<file path="src/rtl/adc_capture_ctrl_if.sv">
// AXI-Stream master/slave bundle carrying captured samples to the DMA input.
interface adc_capture_ctrl_if #(
    parameter int unsigned DATA_W = 16
) ();
    logic [DATA_W-1:0] TDATA;
    logic              TVALID;
    logic              TREADY;
    logic              TLAST;

    modport master (output TDATA, output TVALID, output TLAST, input TREADY);
    modport slave  (input TDATA, input TVALID, input TLAST, output TREADY);
endinterface

</file>
<file path="src/rtl/adc_capture_ctrl.sv">
// Capture sequencer: collects dsize samples (ADC or test counter) into a
// FWFT FIFO and streams them out as one TLAST-terminated packet.
module adc_capture_ctrl #(
    parameter int unsigned DATA_W  = 16,
    parameter int unsigned FIFO_AW = 4
) (
    input  logic                      ACLK,
    input  logic                      ARESETN,
    input  logic                      cr_start,
    input  logic                      cr_test,
    input  logic [31:0]               dsize,
    input  logic [DATA_W-1:0]         adc_data,
    input  logic                      adc_valid,
    adc_capture_ctrl_if.master        m_axis,
    output logic                      busy,
    output logic                      done,
    output logic                      overflow
);
    localparam int unsigned DEPTH   = 1 << FIFO_AW;
    localparam int unsigned PTR_W   = FIFO_AW + 1;
    localparam int unsigned ENTRY_W = DATA_W + 1;

    typedef enum logic [1:0] {
        IDLE    = 2'd0,
        CAPTURE = 2'd1,
        DRAIN   = 2'd2
    } state_t;

    state_t              state_q, state_d;
    logic [31:0]         len_q, len_d;
    logic                test_q, test_d;
    logic [31:0]         cnt_q, cnt_d;
    logic [DATA_W-1:0]   pat_q, pat_d;
    logic                ovf_q, ovf_d;
    logic                done_q, done_d;
    logic [PTR_W-1:0]    wr_ptr_q, wr_ptr_d;
    logic [PTR_W-1:0]    rd_ptr_q, rd_ptr_d;
    logic [ENTRY_W-1:0]  mem [DEPTH];

    logic                full_c;
    logic                empty_c;
    logic                push_c;
    logic                pop_c;
    logic                last_c;
    logic [DATA_W-1:0]   push_data_c;
    logic [ENTRY_W-1:0]  head_c;

    // FIFO status derived from the registered pointers only
    assign empty_c     = (wr_ptr_q == rd_ptr_q);
    assign full_c      = ((wr_ptr_q - rd_ptr_q) == PTR_W'(DEPTH));
    assign head_c      = mem[rd_ptr_q[FIFO_AW-1:0]];
    assign pop_c       = !empty_c && m_axis.TREADY;
    assign last_c      = (cnt_q == (len_q - 32'd1));
    assign push_data_c = test_q ? pat_q : adc_data;

    // State register
    always_ff @(posedge ACLK or negedge ARESETN) begin
        if (!ARESETN) state_q <= IDLE;
        else          state_q <= state_d;
    end

    // Next-state, push decision and datapath updates
    always_comb begin
        state_d  = state_q;
        len_d    = len_q;
        test_d   = test_q;
        cnt_d    = cnt_q;
        pat_d    = pat_q;
        ovf_d    = ovf_q;
        done_d   = 1'b0;
        push_c   = 1'b0;
        rd_ptr_d = rd_ptr_q;
        wr_ptr_d = wr_ptr_q;

        case (state_q)
            IDLE: begin
                if (cr_start && (dsize != 32'd0)) begin
                    state_d = CAPTURE;
                    len_d   = dsize;
                    test_d  = cr_test;
                    cnt_d   = 32'd0;
                    pat_d   = '0;
                    ovf_d   = 1'b0;
                end
            end
            CAPTURE: begin
                if (!full_c && (test_q || adc_valid)) begin
                    push_c = 1'b1;
                    cnt_d  = cnt_q + 32'd1;
                    pat_d  = pat_q + DATA_W'(1);
                    if (last_c) state_d = DRAIN;
                end
                if (!test_q && adc_valid && full_c) ovf_d = 1'b1;
            end
            DRAIN: begin
                if (pop_c && head_c[DATA_W]) begin
                    state_d = IDLE;
                    done_d  = 1'b1;
                end
            end
            default: state_d = IDLE;
        endcase

        if (push_c) wr_ptr_d = wr_ptr_q + PTR_W'(1);
        if (pop_c)  rd_ptr_d = rd_ptr_q + PTR_W'(1);
    end

    // Datapath and FIFO pointer registers
    always_ff @(posedge ACLK or negedge ARESETN) begin
        if (!ARESETN) begin
            len_q    <= 32'd0;
            test_q   <= 1'b0;
            cnt_q    <= 32'd0;
            pat_q    <= '0;
            ovf_q    <= 1'b0;
            done_q   <= 1'b0;
            wr_ptr_q <= '0;
            rd_ptr_q <= '0;
        end else begin
            len_q    <= len_d;
            test_q   <= test_d;
            cnt_q    <= cnt_d;
            pat_q    <= pat_d;
            ovf_q    <= ovf_d;
            done_q   <= done_d;
            wr_ptr_q <= wr_ptr_d;
            rd_ptr_q <= rd_ptr_d;
        end
    end

    // FIFO storage; contents are don't-care while the pointers say empty
    always_ff @(posedge ACLK) begin
        if (push_c) mem[wr_ptr_q[FIFO_AW-1:0]] <= {last_c, push_data_c};
    end

    // Head entry drives the stream; data forced to zero when nothing is queued
    assign m_axis.TVALID = !empty_c;
    assign m_axis.TDATA  = empty_c ? '0 : head_c[DATA_W-1:0];
    assign m_axis.TLAST  = !empty_c && head_c[DATA_W];
    assign busy          = (state_q != IDLE);
    assign done          = done_q;
    assign overflow      = ovf_q;
endmodule

</file>
<file path="src/flat_wrapper.sv">
// flat-port wrapper written by rule: the top's interface ports become plain ports
module adc_capture_ctrl_flat 
#(
    parameter int unsigned DATA_W  = 16,
    parameter int unsigned FIFO_AW = 4
)
  (ACLK, ARESETN, cr_start, cr_test, dsize, adc_data, adc_valid, busy, done, overflow, m_axis_TDATA, m_axis_TVALID, m_axis_TLAST, m_axis_TREADY);
  adc_capture_ctrl_if #(.DATA_W(DATA_W)) m_axis_i ();
  input  logic ACLK;
  input  logic ARESETN;
  input  logic cr_start;
  input  logic cr_test;
  input  logic [31:0] dsize;
  input  logic [DATA_W-1:0] adc_data;
  input  logic adc_valid;
  output logic busy;
  output logic done;
  output logic overflow;
  output wire logic [$bits(m_axis_i.TDATA)-1:0] m_axis_TDATA;
  output wire logic [$bits(m_axis_i.TVALID)-1:0] m_axis_TVALID;
  output wire logic [$bits(m_axis_i.TLAST)-1:0] m_axis_TLAST;
  input wire logic [$bits(m_axis_i.TREADY)-1:0] m_axis_TREADY;
  assign m_axis_TDATA = m_axis_i.TDATA;
  assign m_axis_TVALID = m_axis_i.TVALID;
  assign m_axis_TLAST = m_axis_i.TLAST;
  assign m_axis_i.TREADY = m_axis_TREADY;
  adc_capture_ctrl #(.DATA_W(DATA_W), .FIFO_AW(FIFO_AW)) u_core (.ACLK(ACLK), .ARESETN(ARESETN), .cr_start(cr_start), .cr_test(cr_test), .dsize(dsize), .adc_data(adc_data), .adc_valid(adc_valid), .m_axis(m_axis_i), .busy(busy), .done(done), .overflow(overflow));
endmodule
</file>
<file path="config.mk">
export PLATFORM = ihp-sg13g2
export DESIGN_NAME = adc_capture_ctrl_flat
export DESIGN_NICKNAME = d
export VERILOG_FILES = /design/src/rtl/adc_capture_ctrl_if.sv /design/src/rtl/adc_capture_ctrl.sv /design/src/flat_wrapper.sv
export SDC_FILE = /design/constraint.sdc
export NUM_CORES = 1
export LEC_CHECK = 0
export ABC_AREA = 1
export BUFFER_PORTS_ARGS = -buffer_cell sg13g2_buf_2
export CORE_AREA = 18 18 328 331
export CTS_CLUSTER_DIAMETER = 30
export DETAILED_ROUTE_END_ITERATION = 8
export DIE_AREA = 0 0 346 349
export SETUP_SLACK_MARGIN = 0.02
export SYNTH_ARGS = -nofsm -noshare
export SYNTH_HDL_FRONTEND = slang
export SYNTH_SLANG_ARGS = --single-unit
</file>
<file path="constraint.sdc">
create_clock -name ACLK -period 4.05 [get_ports ACLK]
set_input_delay 0.2025 -clock ACLK [delete_from_list [all_inputs] [get_ports ACLK]]
set_output_delay 0.2025 -clock ACLK [all_outputs]
set_load 0.05 [all_outputs]
</file>
==> results.ini <==
[run_status]
status=finished, violations left
violations=max-fanout violations

[detailed_routing]
drt_first_pass_iters=5
wl_per_cell_um=27.41
drt_drc_violations_left=0
drt_iter0_drc=792
num_vias=14870
ant_nets=0
drt-total-wl_mm=71.17
via_per_inst=5.727

[power_and_ir_drop]
p_leak_nw=3570
vdd_drop_max_uv=6487
powerDensity_mw_per_mm2=454.1
p_total_w=0.02049

[worst_setup_path]
cp-end-kind=register
crit_top_cell=nand4_1
cp_max_fo=8
r2r_cells=22
startpoint_type=register
crit_path_top_delay_cell=nand4_1
worstSetupPathType=reg2reg
cp.required_ns=4.30
crit_end=u_core.mem[2][16]
startpoint=u_core.len_q[1]
max_stage_delay_ns=0.29
crit_chain=nor2_2 -> nand4_1 -> buf_4 -> nor3_2 -> nand4_1 -> nor3_2 -> nand4_1 -> nor3_2 -> nand4_1 -> buf_2 -> nor3_2 -> nand4_1 -> nor3_2 -> nand4_1 -> nand2_1 -> nand2_2 -> nand2_2 -> nand3_1 -> nor2_2 -> inv_8 -> buf_1 -> a21oi_1
reg2reg_slack_ns=0.52
reg2reg_from=u_core.len_q[1]
cp_data_arrival_time_ns=3.78
reg2reg_to=u_core.mem[2][16]

[synth]
synth_commonest_cells=dfrbpq_1 (367), nand2_1 (224), mux2_1 (195), inv_1 (192), o21ai_1 (191)
avgSynthCellArea_sq_um=16.98
synth.area.top_cells=dfrbpq_1 (54%), mux2_1 (11%), o21ai_1 (5.2%), nand2_1 (4.9%), a21oi_1 (4.2%)
synth.largest_area_cell=dfrbpq_1
ys_warn_count=1
synth_seq_cells=367
synth_most_common_cell=dfrbpq_1
synth.cell_area_sq_mm=0.03325
ys_seq_area_frac=0.5408
yosysUniqueCellTypes=33
synth-main-ff-cell=dfrbpq_1
synth_top_cell_area_share=0.5408
syn-instance-count=1958

[clocking]
clock_latency_ns=0.39
path_clk_slew_ns=0.02
clock-root-buffer=buf_16
cts_tree=built
cts_buffer_depth=4
htreeDepth=5
numCtsBuffers=163
cts.sink_count=367

[grt]
busiest_layer=Metal2
grt_use_total=0.07721
grtUsagemetal4=0.002315
grt.overflow.total=0
use_metal2=0.1907
grt_pass1_vias=15420
grt_max_degree=17
grt_pass1_wl_mm=109.5
metal3_usage=0.1231
antenna_found_initial=0

[die]
start_util=0.3464
die_width_um=346
die_h_um=349
pin_count=75
rows=82
tap_cells=0
dieArea_sq_mm=0.1208
coreArea_sq_mm=0.09596

[timing]
rsz0062_at_grt=no
setup_viol_count_final=0
finalSetupTns_ns=0
slew_viol_final=0
period_share=0.8727
fin_skew_ns=0.01249
fin_crit_ns=3.534
worstMarginPinSlew_ns=0.7387
finalHoldViolCount=0
whs_ns=0.04535
drv_fanout=1
slew_headroom=0.7054
max_freq_mhz=282.9

[placement]
port-buffer-count=74
gp_congestion=0.4850
place_hpwl_mm=50.43

[cells_and_area]
fill_cells=5369
drive_gt1_frac=0.1263
nets=2570
area_growth_pct=35.71
num_antenna_cells=0
ff_latch_area_sq_mm=0.01798
fin_util=0.4701
multiInputGateArea_sq_mm=0.01280

[job]
cap_violations=0

[min_path]
hp-class=in2reg

metal layers:
metal	wire length [um]	up-vias	share of wire
Metal2	37770	6824	0.53
Metal1	-	7759	-
Metal5	41	-	0.00058
Metal3	31470	289	0.44
Metal4	1899	2	0.027
metrics by stage:
step / setup slack (ns) / cell area (sq um) / cells
detailed placement: 0.3702 / 35850 / 2314
CTS: 0.3407 / 45090 / 2594
global route: 0.1118 / 45120 / 2597
global placement: 0.5730 / 35850 / 2314
floorplan: 1.352 / 35210 / 2229
finish: 0.5157 / 45120 / 2597
registers in the layout (all words and copies together), names as in the netlist:
name and flops:
u_core.cnt_q 32, u_core.test_q 1, u_core.overflow 1, u_core.wr_ptr_q 5, u_core.mem 272, u_core.rd_ptr_q 5
u_core.pat_q 16, u_core.len_q 32, u_core.state_q 2, u_core.done 1
report_power, final:
part / switching (W) / internal, W / total, W
sequential: 0.000521 / 0.00698 / 0.00750
clock: 0.00206 / 0.00660 / 0.00866
combinational: 0.00270 / 0.00163 / 0.00432
total: 0.00528 / 0.0152 / 0.0205
layout by cell type, fill, tap and decap left out, types with 2 or more instances in the layout:
cell / Yosys / routed
nor4_1: 6 / 6
dlygate4sd3_1: 0 / 34
inv_4: 1 / 3
nor3_2: 7 / 7
a221oi_1: 8 / 8
inv_2: 1 / 28
tiehi: 1 / 272
a22oi_1: 36 / 36
a21oi_2: 10 / 10
mux2_1: 195 / 195
buf_16: 1 / 177
nor2_1: 115 / 115
nor2b_1: 6 / 6
buf_1: 156 / 184
buf_8: 0 / 12
nand2b_1: 15 / 15
nor2_2: 6 / 6
nand3_1: 94 / 94
a21o_1: 2 / 2
nand2_2: 6 / 6
buf_2: 8 / 77
nand4_1: 26 / 26
nand2_1: 224 / 224
o21ai_1: 191 / 191
xor2_1: 5 / 5
inv_1: 192 / 220
a21oi_1: 154 / 154
and2_1: 13 / 13
xnor2_1: 41 / 41
nor3_1: 57 / 57
nand3b_1: 3 / 3
dfrbpq_1: 367 / 367
area by class of cell:
class                           count  share of cell area
Inverter                          195             0.02397
Sequential cell                   367              0.3985
Tie cell                          272             0.04375
Clock inverter                     57            0.008204
Multi-Input combinational cell   1221              0.2836
Clock buffer                      189              0.1842
Timing Repair Buffer              296             0.05771
logic make-up (layout without fill, tap and decap cells):
| kind of cell | after synthesis | after routing | synth area share |
|---|---|---|---|
| xor gates and xnor gates | 46 | 46 | 0.02008 |
| other | 1 | 272 | 0.0002183 |
| muxes | 195 | 195 | 0.1064 |
| AOI/OAI and AO/OA | 401 | 401 | 0.1145 |
| DFF | 367 | 367 | 0.5408 |
| and+or+nand+nor | 579 | 579 | 0.1439 |
| buffers and inverters | 369 | 737 | 0.07406 |
repair_timing:
item / 4_1_cts / 5_1_grt
hold buffers: 34 / 0
resized for setup: 0 / 0
hold endpoints to repair: 35 / 0
endpoints found under the setup margin: 0 / 14
setup buffers: 0 / 3
critical path: cells and delay by family, from the launching register on:
family / cells / cell delay, ns
flip-flops: 1 / 0.20
AO/OA/AOI/OAI: 1 / 0.11
buffers and inverters: 4 / 0.46
AND/OR/NAND/NOR: 17 / 2.60
how the worst min path moves through the flow:
stage	startpoint	to	slack [ns]	cells past startpoint
finish	adc_valid	u_core.overflow	0.05	3
global route	adc_valid	u_core.overflow	0.01	3
CTS	adc_valid	u_core.overflow	0.03	3
detailed placement	u_core.wr_ptr_q[4]	u_core.wr_ptr_q[4]	0.28	1
global placement	u_core.pat_q[15]	u_core.pat_q[15]	0.28	1
floorplan	u_core.state_q[0]	u_core.done	0.25	1
(Power assumes the default switching activity.)
